$ cat config.mk
export PLATFORM = ihp-sg13g2
export DESIGN_NAME = word_fifo
export DESIGN_NICKNAME = d
export VERILOG_FILES = /design/src/rtl/word_fifo.sv
export SDC_FILE = /design/constraint.sdc
export NUM_CORES = 1
export LEC_CHECK = 0
export BUFFER_PORTS_ARGS = -buffer_cell sg13g2_buf_2
export CAP_MARGIN = 20
export CORE_MARGIN = 20
export CORE_UTILIZATION = 60
export CTS_CLUSTER_DIAMETER = 40
export CTS_CLUSTER_SIZE = 8
export DETAILED_ROUTE_END_ITERATION = 12
export PLACE_DENSITY = 0.84
export SYNTH_ARGS = -nofsm -noshare
export SYNTH_HDL_FRONTEND = slang
export SYNTH_SLANG_ARGS = --single-unit
$ cat constraint.sdc
create_clock -name clk -period 2.85 [get_ports clk]
set_clock_uncertainty 0.1 [all_clocks]
set_input_delay 0.1425 -clock clk [delete_from_list [all_inputs] [get_ports clk]]
set_output_delay 0.1425 -clock clk [all_outputs]
set_load 0.05 [all_outputs]
$ cat src/rtl/word_fifo.sv
// word_fifo: DEPTH-entry, WIDTH-bit synchronous FIFO with valid/ready on both sides.
// Latency: a word pushed into an empty FIFO is presented on out_data the cycle after the push edge.
// Backpressure: in_ready drops when full (no pass-through); out_valid drops when empty.
//
// Ports:
//   clk, rst_n            - single clock (rising edge), asynchronous active-low reset
//   in_data/in_valid/in_ready    - producer side; push when in_valid && in_ready
//   out_data/out_valid/out_ready - consumer side; pop when out_valid && out_ready
//   count (optional)      - registered occupancy, present only when WORD_FIFO_COUNT_EN is defined
//
// DEPTH must be a power of two (2..16) so the pointers wrap naturally.

module word_fifo #(
    parameter int WIDTH = 16,
    parameter int DEPTH = 4
) (
    input  logic             clk,
    input  logic             rst_n,
    input  logic [WIDTH-1:0] in_data,
    input  logic             in_valid,
    output logic             in_ready,
    output logic [WIDTH-1:0] out_data,
    output logic             out_valid,
    input  logic             out_ready
`ifdef WORD_FIFO_COUNT_EN
    ,
    output logic [$clog2(DEPTH):0] count
`endif
);

    localparam int PTR_W = $clog2(DEPTH);
    localparam int CNT_W = PTR_W + 1;
    localparam logic [CNT_W-1:0] FULL_CNT = CNT_W'(DEPTH);

    logic [WIDTH-1:0] mem_q [DEPTH];
    logic [WIDTH-1:0] mem_d [DEPTH];
    logic [PTR_W-1:0] wr_ptr_q, wr_ptr_d;
    logic [PTR_W-1:0] rd_ptr_q, rd_ptr_d;
    logic [CNT_W-1:0] occ_q, occ_d;

    logic push;
    logic pop;

    // Both handshake outputs come from the occupancy register only, so there
    // is no combinational path from out_ready to in_ready or in_valid to out_valid.
    assign in_ready  = (occ_q != FULL_CNT);
    assign out_valid = (occ_q != '0);

    assign push = in_valid  && in_ready;
    assign pop  = out_valid && out_ready;

    // Gate the head word so stale storage (never cleared by reset) cannot leak out.
    assign out_data = out_valid ? mem_q[rd_ptr_q] : '0;

`ifdef WORD_FIFO_COUNT_EN
    assign count = occ_q;
`endif

    always_comb begin
        mem_d    = mem_q;
        wr_ptr_d = wr_ptr_q;
        rd_ptr_d = rd_ptr_q;
        occ_d    = occ_q;

        if (push) begin
            mem_d[wr_ptr_q] = in_data;
            wr_ptr_d        = wr_ptr_q + PTR_W'(1);
        end
        if (pop) begin
            rd_ptr_d = rd_ptr_q + PTR_W'(1);
        end

        // push is impossible when full and pop impossible when empty, so the
        // counter stays within 0..DEPTH without explicit saturation.
        case ({push, pop})
            2'b10:   occ_d = occ_q + CNT_W'(1);
            2'b01:   occ_d = occ_q - CNT_W'(1);
            default: occ_d = occ_q;
        endcase
    end

    always_ff @(posedge clk or negedge rst_n) begin
        if (!rst_n) begin
            wr_ptr_q <= '0;
            rd_ptr_q <= '0;
            occ_q    <= '0;
        end else begin
            wr_ptr_q <= wr_ptr_d;
            rd_ptr_q <= rd_ptr_d;
            occ_q    <= occ_d;
        end
    end

    // Storage is deliberately not reset; visibility is controlled by occupancy.
    always_ff @(posedge clk) begin
        mem_q <= mem_d;
    end

endmodule

* Word-level counts from Yosys, hierarchy flattened
Index checks and enable logic that the tools add are counted.
** Word-level totals
- Register bits :: 71
- Bits in latches :: 0
- Bits in writable memories :: 0
- Memory bits (read-only) :: 0
- Bits of input ports :: 20
- Output and inout bits :: 18
- Word-level logic and storage cells :: 32
- Memories :: 0
** Operators by class
- Add/sub/neg operators :: 4
- Multipliers :: 0
- Div/mod/pow operators :: 0
- Magnitude comparators :: 3
- Eq/ne operators :: 3
- Shift-type cells :: 0
- Muxes and demuxes :: 8
- Bitwise gates (word level) :: 2
- Reductions and logical operators :: 5
** Operator list (count)
- 64-bit bitwise mux :: 1
- 16-bit two-way mux :: 4
- 16-bit binary-select mux with 2-bit select :: 1
- 16-bit demux with 2-bit select :: 1
- 3-bit >= comparator (second input constant) :: 2
- 2-bit inverter with 3-bit output :: 2
- 3-bit case mux with 2 select lines :: 1
- 2-bit by 1-bit adder with 2-bit output (second input constant) :: 2
- 3-bit by 1-bit adder with 3-bit output (second input constant) :: 1
- 1-bit logical AND :: 3
- 3-bit by 1-bit < comparator with 1-bit output (second input constant) :: 1
- 3-bit inequality test (second input constant) :: 1
- 3-bit nonzero test :: 1
- 3-bit by 1-bit subtractor with 3-bit output (second input constant) :: 1
- 2-bit by 1-bit equality test with 1-bit output (second input constant) :: 1
- 2-bit equality test (second input constant) :: 1
- 2-bit nonzero test :: 1

* Depth between registers and ports, before layout
Gate-level depths: netlist of run 1.
- Depth after elaboration :: 6
- Mapped depth :: 7

* Worst setup path after synthesis of run 1
No wires, ideal clock.
- Path kind :: flip-flop to flip-flop
- Start :: register occ_q[0]
- End :: register mem_q[53] (netlist bit)
- Library setup time :: 0.122 ns
- Arrival time :: 0.976 ns
- Required time :: 2.628 ns
- Slack :: 1.652 ns
- Stages on the path, launching flop included :: 8
- Cell sequence :: dfrbpq_1 -> buf_16 -> nor2_2 -> nand2_2 -> nand3_1 -> buf_4 -> buf_8 -> mux2_1
** On the way
- Longest elaborated chain between the ends :: 2
** Ends and longest elaborated chain
- start, declared :: RTL line 39 : logic [CNT_W-1:0] occ_q, occ_d;
- start signal, assigned :: RTL line 86 : occ_q <= '0;
- start signal, assigned :: RTL line 90 : occ_q <= occ_d;
- 3-bit inequality test :: RTL line 46 : assign in_ready = (occ_q != FULL_CNT);
- via in_ready :: RTL line 21 : output logic in_ready,
- 1-bit logical AND :: RTL line 49 : assign push = in_valid && in_ready;
- end signal, assigned :: RTL line 96 : mem_q <= mem_d;
- end, declared :: RTL line 35 : logic [WIDTH-1:0] mem_q [DEPTH];
The timed path passes the listed nets, and every way through them passes these cells.
A chain may end at the register's enable or synchronous reset.

* Worst setup path in the final report of run 1
- Start :: register rd_ptr_q[0]
- End :: output out_data[15]
** On the way
- Longest elaborated chain between the ends :: 5
** Ends and longest elaborated chain
- start, declared :: RTL line 38 : logic [PTR_W-1:0] rd_ptr_q, rd_ptr_d;
- start signal, assigned :: RTL line 89 : rd_ptr_q <= rd_ptr_d;
- 2-bit inverter with 3-bit output (not written as such) :: RTL line 53 : assign out_data = out_valid ? mem_q[rd_ptr_q] : '0;
- 16-bit binary-select mux with 2-bit select :: RTL line 53
- 16-bit two-way mux (not written as such) (2 in a row) :: RTL line 53
- 16-bit two-way mux :: RTL line 53
- end, declared :: RTL line 22 : output logic [WIDTH-1:0] out_data,
No other way between the ends. The select of a mux whose other input is x is not followed.

==> results of run 1 <==
[kinds of logic (layout without fill, tap and decap cells)]
logic type | count (synthesis) | in the layout | share of synthesized area [%]
XOR/XNOR | 4 | 4 | 0.931
flip-flops | 71 | 71 | 55.8
AO/OA/AOI/OAI | 7 | 7 | 1.16
multiplexers | 81 | 81 | 29.0
AND/OR/NAND/NOR | 39 | 39 | 6.08
buffers and inverters | 19 | 101 | 6.92
other | 1 | 64 | 0.116
[power by group through the flow]
stage	logic [mW]	clock network, mW	registers, mW
3_5_place_dp	1.69	0	2.26
3_3_place_gp	1.67	0	2.24
4_1_cts	1.71	0.712	2.25
6_report	1.69	0.705	2.24
5_1_grt	1.80	0.754	2.28
2_1_floorplan	1.50	0	2.17
[state kept, by name (all words and copies together) (netlist names)]
signal	flops
mem_q	64
occ_q	3
rd_ptr_q	2
wr_ptr_q	2
[final timing paths]
| kind | from | end |
|---|---|---|
| worst min register to register | wr_ptr_q[1] | wr_ptr_q[1] |
| worst min-delay path | in_valid | wr_ptr_q[0] |
| min in group asynchronous | rst_n | occ_q[0] |
| worst max-delay path | rd_ptr_q[0] | out_data[15] |
| max in group asynchronous | rst_n | wr_ptr_q[0] |
| worst max register to register | occ_q[2] | mem_q[1] |
[timing repair]
action	4_1_cts	5_1_grt
hold buffers	18	0
endpoints found under the hold margin	72	0
resized for setup	0	0
[per-stage QoR]
step / setup slack, ns / std cells / hold WS, ns / total power, mW / utilization (%)
2_1_floorplan: 1.65 / 285 / 0.140 / 3.67 / -
3_3_place_gp: 1.34 / 323 / 0.194 / 3.91 / 67.4
3_5_place_dp: 1.33 / 323 / 0.205 / 3.95 / 67.4
4_1_cts: 0.967 / 367 / 0.0544 / 4.67 / 74.7
5_1_grt: 0.904 / 367 / 0.0522 / 4.84 / 74.7
6_report: 0.983 / 367 / 0.0592 / 4.64 / 74.7
[cells in the final DEF, fill, tap and decap left out]
cell type,instances
nand2_1,3
and3_1,1
nor3_2,1
and4_2,1
nand2_2,1
a221oi_1,1
nand3_1,4
buf_4,1
mux2_2,12
dfrbpq_1,71
a21oi_1,3
inv_1,11
mux2_1,53
and4_1,2
tiehi,64
dlygate4sd3_1,18
buf_1,18
nor3_1,2
a21o_1,1
nor2_2,1
xnor2_1,4
nor2b_1,20
o21ai_1,2
nor2_1,1
mux4_1,16
nand2b_1,2
buf_2,37
buf_8,16
[worst reg2reg max path, stage by stage, from the launching register on]
cell      delay (ns)
dfrbpq_1        0.24
nand2_2         0.09
and4_1          0.26
buf_1           0.23
buf_1           0.23
mux2_2          0.23
[metal layers]
layer | global-route usage [%] | share of wire [%]
Metal4 | 0 | 1.6
Metal3 | 10.3 | 42
Metal2 | 18.8 | 56
Metal5 | 0 | 0
[layout make-up]
cell class                      instances  share of cell area [%]
Inverter                                2                   0.146
Timing Repair Buffer                   73                    10.2
Sequential cell                        71                    46.5
Multi-Input combinational cell        131                    31.0
Clock buffer                           17                    5.24
Clock inverter                          9                   0.655
Tie cell                               64                    6.21
==> results.sh, run 1 <==
export IMPL_p_leak_nw=221
export IMPL_placed_cell_area_um2=6740
export IMPL_finalHoldViolCount=0
export IMPL_fmax_ghz=0.536
export IMPL_hold_path_class="in2reg"
export IMPL_multi_input_area_um2=2320
export IMPL_port_buffers=37
export IMPL_synth_cell_types=28
export IMPL_core_area_um2=10000
export IMPL_drc=0
export IMPL_route_metal4_wl_um=156
export IMPL_cts_sinks=71
export IMPL_p_seq_share_pct=48.3
export IMPL_drive_gt1_share_pct=19.1
export IMPL_start_kind="flip-flop"
export IMPL_synthesis_area_um2=6240
export IMPL_relSlewSlack_pct=82.9
export IMPL_die_area_um2=20200
export IMPL_finalCriticalPeriod_ns=1.87
export IMPL_drv_fanout=1
export IMPL_internal_power_mw=3.35
export IMPL_seq_area_um2=3480
export IMPL_cts_root_buf="buf_4"
export IMPL_cts_tree="built"
export IMPL_synth_cells=222
export IMPL_pwr_share_comb_pct=36.5
export IMPL_avgRoutedWirePerCell_um=26.4
export IMPL_clockBufferDepth=2
export IMPL_endpoint_kind="output pin"
export IMPL_diodes=0
export IMPL_num_fill_cells=382
export IMPL_critical_path_max_fanout=8
export IMPL_netlist_area_leader_share_pct=55.8
export IMPL_cp_required_ns=2.61
export IMPL_ir_drop_uv=6920
export IMPL_gp_congestion=0.485
export IMPL_io_pins=38
export IMPL_clkSlewWorstSetupHoldPaths_ns=0.03
export IMPL_rsz0062_at_grt="no"
export IMPL_critical_path_class="reg2out"
export IMPL_synthToLayoutAreaGrowth_pct=19.8
export IMPL_well_tap_count=0
export IMPL_avgViaCountPerCell=5.66
export IMPL_start_util_pct=62.4
export IMPL_max_cap_violations=0
export IMPL_worst_pin_slew_ns=0.429
export IMPL_drv_slew=0
export IMPL_grt_max_degree=17
export IMPL_slowest_stage="buf_1"
export IMPL_slowest_delay_ns=0.41
export IMPL_antenna_found_initial=0
export IMPL_pwr_density_cell_nw_per_um2=621
export IMPL_yosysTopAreaCell="dfrbpq_1"
export IMPL_ant_nets=0
export IMPL_cp_num_buf_inv=2
export IMPL_swShare_pct=27.9
export IMPL_clkLatencyLatePin_ns=0.34
export IMPL_grt_pass1_wl_mm=15.0
export IMPL_ys_seq_area_share_pct=55.8
export IMPL_r2r_cells=5
export IMPL_gr_usage_all_layers_pct=7.02
export IMPL_synth_ff_type="dfrbpq_1"
export IMPL_rrSetupSlack_ns=1.35
export IMPL_postCtsSetupRepairBufs=0
export IMPL_die_w_um=142
export IMPL_routed_wirelength_mm=9.71
export IMPL_htreeDepth=4
export IMPL_die_h_um=142
export IMPL_critical_path_depth=4
export IMPL_stdcell_area_um2=7480
export IMPL_dp_hpwl_mm=7.07
export IMPL_grt_pass1_vias=2205
export IMPL_switching_power_mw=1.29
export IMPL_drtIter0Drc=109
export IMPL_path_cells="buf_1, mux4_1, nor2b_1, buf_2"
export IMPL_synthTopCellsByCount="71 x dfrbpq_1, 53 x mux2_1, 20 x nor2b_1"
export IMPL_violations="max-fanout violations"
export IMPL_timing_final_crit_share_pct=65.5
export IMPL_num_rows=26
export IMPL_outcome="finished with violations"
export IMPL_wl_metal3_mm=4.09
export IMPL_critical_path_top_delay_family="buffers and inverters"
export IMPL_setup_viol=0
export IMPL_metal2_length_mm=5.46
export IMPL_cts_buffers=17
export IMPL_tns_ns=0
export IMPL_avgSynthCellArea_um2=28.1
export IMPL_synth_area_top_cells="dfrbpq_1 56%, mux2_1 15%, mux4_1 9.8%"
export IMPL_hold_depth=4
export IMPL_ys_warn_count=1
export IMPL_synth_seq_cells=71
export IMPL_post_synth_top_count_cell="dfrbpq_1"
export IMPL_worstPathArrival_ns=1.62
export IMPL_firstDrtPassIters=4
export IMPL_fin_nets=380
export IMPL_clock_power_share_pct=15.2
export IMPL_grt_overflow=0
export IMPL_via_count=2076
Note: power is estimated with default switching activity, not from simulation.
==> run 2: changes to the inputs <==
--- a/config.mk
+++ b/config.mk
@@ -8,11 +8,11 @@
 export BUFFER_PORTS_ARGS = -buffer_cell sg13g2_buf_2
 export CAP_MARGIN = 20
 export CORE_MARGIN = 20
-export CORE_UTILIZATION = 60
+export CORE_UTILIZATION = 58
 export CTS_CLUSTER_DIAMETER = 40
 export CTS_CLUSTER_SIZE = 8
 export DETAILED_ROUTE_END_ITERATION = 12
-export PLACE_DENSITY = 0.84
+export PLACE_DENSITY = 0.81
 export SYNTH_ARGS = -nofsm -noshare
 export SYNTH_HDL_FRONTEND = slang
 export SYNTH_SLANG_ARGS = --single-unit
==> constraint.sdc (replaced) <==
create_clock -name clk -period 1.85 [get_ports clk]
set_clock_uncertainty 0.1 [all_clocks]
set_input_delay 0.0925 -clock clk [delete_from_list [all_inputs] [get_ports clk]]
set_output_delay 0.0925 -clock clk [all_outputs]
set_load 0.05 [all_outputs]
==> results.sh, run 2 (synthesis results as in run 1) <==
export IMPL_htreeDepth=4
export IMPL_ir_drop_uv=4140
export IMPL_well_tap_count=0
export IMPL_drc=0
export IMPL_finalHoldViolCount=0
export IMPL_critical_path_class="reg2out"
export IMPL_relSlewSlack_pct=83.3
export IMPL_start_util_pct=61.5
export IMPL_p_leak_nw=227
export IMPL_placed_cell_area_um2=6760
export IMPL_critical_path_max_fanout=7
export IMPL_drv_slew=0
export IMPL_largest_register="mem_q"
export IMPL_largest_reg_flops=64
export IMPL_multi_input_area_um2=2320
export IMPL_avgRoutedWirePerCell_um=25.1
export IMPL_hold_path_class="in2reg"
export IMPL_pwr_density_cell_nw_per_um2=952
export IMPL_clock_power_share_pct=15.1
export IMPL_num_rows=26
export IMPL_diodes=0
export IMPL_seq_area_um2=3480
export IMPL_pwr_share_comb_pct=36.5
export IMPL_worst_pin_slew_ns=0.419
export IMPL_clockBufferDepth=2
export IMPL_start_kind="flip-flop"
export IMPL_fmax_ghz=0.614
export IMPL_cts_sinks=71
export IMPL_routed_wirelength_mm=9.22
export IMPL_die_w_um=144
export IMPL_drv_fanout=1
export IMPL_switching_power_mw=1.97
export IMPL_cp_required_ns=1.66
export IMPL_port_buffers=37
export IMPL_finalCriticalPeriod_ns=1.63
export IMPL_swShare_pct=27.6
export IMPL_drtIter0Drc=95
export IMPL_num_fill_cells=396
export IMPL_via_count=2007
export IMPL_internal_power_mw=5.16
export IMPL_gp_congestion=0.482
export IMPL_cts_resized=0
export IMPL_power_mw=7.13
export IMPL_firstDrtPassIters=4
export IMPL_tns_ns=0
export IMPL_antenna_found_initial=0
export IMPL_grt_max_degree=17
export IMPL_outcome="finished with violations"
export IMPL_worstPathArrival_ns=1.44
export IMPL_fin_nets=381
export IMPL_ant_nets=0
export IMPL_rsz0062_at_grt="no"
export IMPL_die_area_um2=20700
export IMPL_synthToLayoutAreaGrowth_pct=20.1
export IMPL_core_area_um2=10100
export IMPL_p_seq_share_pct=48.4
export IMPL_drive_gt1_share_pct=19.8
export IMPL_dp_hpwl_mm=6.94
export IMPL_final_cell_mix="71 x dfrbpq_1, 64 x tiehi, 53 x mux2_1"
export IMPL_clkLatencyLatePin_ns=0.33
export IMPL_endpoint_kind="output pin"
export IMPL_grt_pass1_vias=2231
export IMPL_cts_buffers=17
export IMPL_gr_usage_all_layers_pct=6.64
export IMPL_grt_pass1_wl_mm=14.7
export IMPL_timing_final_crit_share_pct=88.0
export IMPL_io_pins=38
export IMPL_grt_overflow=0
export IMPL_reg_top3="mem_q x64, occ_q x3"
export IMPL_final_common_cell="dfrbpq_1"
export IMPL_die_h_um=144
export IMPL_stdcell_area_um2=7490
export IMPL_setup_viol=0
export IMPL_avgViaCountPerCell=5.45
export IMPL_cts_tree="built"
export IMPL_max_cap_violations=0
export IMPL_clkSlewWorstSetupHoldPaths_ns=0.03
export IMPL_cts_root_buf="buf_4"
export IMPL_violations="max-fanout violations"
## run 2: cell types whose count changed in the layout (fill, tap and decap cells not counted)
cell / delta
buf_1: -2
buf_2: +2
buf_4: +1
## run 2: timing repair
action / CTS / global route
setup buffers: 0 / 0
hold buffers: 18 / 0
endpoints found under the hold margin: 74 / 0
## run 2: layout make-up
type / count / area share, %
multi-input cells: 131 / 31.0
clock buffers: 17 / 5.23
inverters: 2 / 0.145
flip-flops and latches: 71 / 46.4
tie cells: 64 / 6.20
repair buffers: 74 / 10.4
clock inverters: 9 / 0.654
## run 2: critical path, stage by stage (launching register included)
cell and delay (ns):
dfrbpq_1 0.37, buf_2 0.25, mux4_1 0.27, nor2b_1 0.08, buf_2 0.14
## run 2: power groups by stage
stage	Clock [mW]	Combinational [mW]	Sequential (mW)
after floorplan	0	2.32	3.34
after global placement	0	2.57	3.46
after detailed placement	0	2.61	3.48
after CTS	1.10	2.65	3.46
after global routing	1.16	2.78	3.51
final	1.08	2.60	3.45
## run 2: worst paths after layout
path	to	slack [ns]	start	depth (start not counted)
worst max-delay path	out_data[9]	0.22	rd_ptr_q[0]	4
worst max register to register	mem_q[38]	0.52	occ_q[2]	4
worst min-delay path	wr_ptr_q[0]	0.03	in_valid	4
worst min register to register	mem_q[55]	0.22	mem_q[55]	1
max in group asynchronous	rd_ptr_q[0]	1.36	rst_n	2
min in group asynchronous	occ_q[0]	0.27	rst_n	2
## run 2: per-layer routing
layer	routed length, um	vias up	GRT usage, %
Metal3	4040	22	10.5
Metal4	110	0	0
Metal5	0	-	0
Metal1	-	1102	-
Metal2	5070	883	16.8
## run 2: through the flow
| step | hold WS [ns] | utilization (%) | worst slack, ns | instances |
|---|---|---|---|---|
| 4_1_cts | 0.0303 | 73.9 | 0.195 | 368 |
| 3_3_place_gp | 0.198 | 66.6 | 0.564 | 324 |
| 3_5_place_dp | 0.211 | 66.6 | 0.518 | 324 |
| 2_1_floorplan | 0.0895 | - | 0.652 | 285 |
| 6_report | 0.0316 | 73.9 | 0.222 | 368 |
| 5_1_grt | 0.0513 | 73.9 | 0.150 | 368 |
==> run 3: changes to the inputs <==
--- a/config.mk
+++ b/config.mk
@@ -8,11 +8,11 @@
 export BUFFER_PORTS_ARGS = -buffer_cell sg13g2_buf_2
 export CAP_MARGIN = 20
 export CORE_MARGIN = 20
-export CORE_UTILIZATION = 58
+export CORE_UTILIZATION = 50
 export CTS_CLUSTER_DIAMETER = 40
 export CTS_CLUSTER_SIZE = 8
 export DETAILED_ROUTE_END_ITERATION = 12
-export PLACE_DENSITY = 0.81
+export PLACE_DENSITY = 0.72
 export SYNTH_ARGS = -nofsm -noshare
 export SYNTH_HDL_FRONTEND = slang
 export SYNTH_SLANG_ARGS = --single-unit
==> results.sh, run 3 (synthesis results as in run 1) <==
export IMPL_max_cap_violations=0
export IMPL_multi_input_area_um2=2320
export IMPL_critical_path_class="reg2out"
export IMPL_grt_max_degree=17
export IMPL_path_cells="buf_1, nor3_2, buf_1, inv_1, buf_2"
export IMPL_reg_top3="mem_q x64, occ_q x3"
export IMPL_cts_tree="built"
export IMPL_well_tap_count=0
export IMPL_setup_viol=0
export IMPL_ant_nets=0
export IMPL_tns_ns=0
export IMPL_power_mw=7.13
export IMPL_drc=0
export IMPL_rsz0062_at_grt="no"
export IMPL_largest_reg_flops=64
export IMPL_io_pins=38
export IMPL_die_w_um=152
export IMPL_final_common_cell="dfrbpq_1"
export IMPL_gp_congestion=0.487
export IMPL_p_leak_nw=325
export IMPL_cp_required_ns=1.66
export IMPL_timing_final_crit_share_pct=87.2
export IMPL_holdWs_ns=0.213
export IMPL_cp_num_buf_inv=4
export IMPL_place_ws_ns=0.501
export IMPL_critical_path_depth=5
export IMPL_worst_pin_slew_ns=0.395
export IMPL_start_kind="flip-flop"
export IMPL_outcome="finished with violations"
export IMPL_place_inst=324
export IMPL_grt_pass1_wl_mm=15.0
export IMPL_antenna_found_initial=0
export IMPL_cts_root_buf="buf_4"
export IMPL_finalCriticalPeriod_ns=1.61
export IMPL_avgRoutedWirePerCell_um=25.6
export IMPL_core_area_um2=11800
export IMPL_layout_setup_ws_ns=0.237
export IMPL_violations="max-fanout violations"
export IMPL_diodes=0
export IMPL_postLayoutCoreUtil_pct=63.7
export IMPL_seq_area_um2=3480
export IMPL_stdcell_area_um2=7510
export IMPL_drv_slew=0
export IMPL_placed_cell_area_um2=6760
export IMPL_drive_gt1_share_pct=20.1
export IMPL_num_fill_cells=542
export IMPL_dp_hpwl_mm=6.87
export IMPL_die_area_um2=23000
export IMPL_avgViaCountPerCell=5.50
export IMPL_pwr_density_cell_nw_per_um2=950
export IMPL_critical_path_max_fanout=8
export IMPL_critical_path_top_delay_family="buffers and inverters"
export IMPL_cts_sinks=71
export IMPL_largest_register="mem_q"
export IMPL_endpoint_kind="output pin"
export IMPL_firstDrtPassIters=4
export IMPL_clkSlewWorstSetupHoldPaths_ns=0.03
export IMPL_clockBufferDepth=2
export IMPL_fmax_ghz=0.620
export IMPL_grt_pass1_vias=2248
export IMPL_worstPathArrival_ns=1.42
export IMPL_drv_fanout=1
export IMPL_num_rows=28
export IMPL_ir_drop_uv=6700
export IMPL_via_count=2028
export IMPL_finalHoldViolCount=0
export IMPL_port_buffers=37
export IMPL_relSlewSlack_pct=84.2
export IMPL_grt_overflow=0
export IMPL_htreeDepth=4
export IMPL_slowest_delay_ns=0.25
export IMPL_die_h_um=152
export IMPL_clkLatencyLatePin_ns=0.33
export IMPL_final_cell_mix="71 x dfrbpq_1, 64 x tiehi, 53 x mux2_1"
export IMPL_synthToLayoutAreaGrowth_pct=20.3
export IMPL_r2r_cells=4
export IMPL_slowest_stage="nor3_2"
export IMPL_hold_depth=1
export IMPL_cts_buffers=17
export IMPL_routed_wirelength_mm=9.45
export IMPL_drtIter0Drc=60
export IMPL_fin_nets=382
export IMPL_stdcell_count=369
export IMPL_start_util_pct=52.9
export IMPL_hold_path_class="reg2reg"
export IMPL_crit_top_cell="buf_1"
export IMPL_gr_usage_all_layers_pct=5.91
-- run 3: cell types whose count changed in the layout (fill, tap and decap cells not counted) --
cell,previous run,this run
dlygate4sd3_1,18,19
buf_1,16,15
buf_2,39,41
buf_4,2,1
-- run 3: worst reg2reg max path, stage by stage, from the launching register on --
cell      delay [ns]
dfrbpq_1        0.24
nand2_2         0.10
and4_1          0.33
buf_1           0.23
mux2_2          0.21
-- run 3: report_power, final --
part / switching [mW] / total (mW) / internal, mW
sequential: 0.287 / 3.43 / 3.14
clock: 0.423 / 1.09 / 0.666
combinational: 1.26 / 2.61 / 1.35
total: 1.97 / 7.13 / 5.16
-- run 3: cell type report --
| type | count | share of cell area (%) |
|---|---|---|
| Timing Repair Buffer | 75 | 10.5 |
| Clock inverter | 9 | 0.653 |
| Inverter | 2 | 0.145 |
| Multi-Input combinational cell | 131 | 30.9 |
| Tie cell | 64 | 6.19 |
| Sequential cell | 71 | 46.3 |
| Clock buffer | 17 | 5.22 |
-- run 3: layer usage --
layer   vias up  global-route usage, %  wire (um)
Metal1     1106                      -          -
Metal3       23                   9.12       4020
Metal5        -                      0          0
Metal2      899                   15.0       5230
Metal4        0                  0.237        207
-- run 3: what timing repair did --
action                                 CTS  global route
resized for setup                        0             0
endpoints found under the hold margin   74             0
hold buffers                            19             0
setup buffers                            0             0
-- run 3: worst paths after layout --
path,start,to,slack (ns)
max,occ_q[1],out_valid,0.24
min in group asynchronous,rst_n,occ_q[2],0.28
min,wr_ptr_q[1],wr_ptr_q[1],0.21
min reg2reg,wr_ptr_q[1],wr_ptr_q[1],0.21
max in group asynchronous,rst_n,rd_ptr_q[0],1.35
max reg2reg,occ_q[2],mem_q[1],0.52
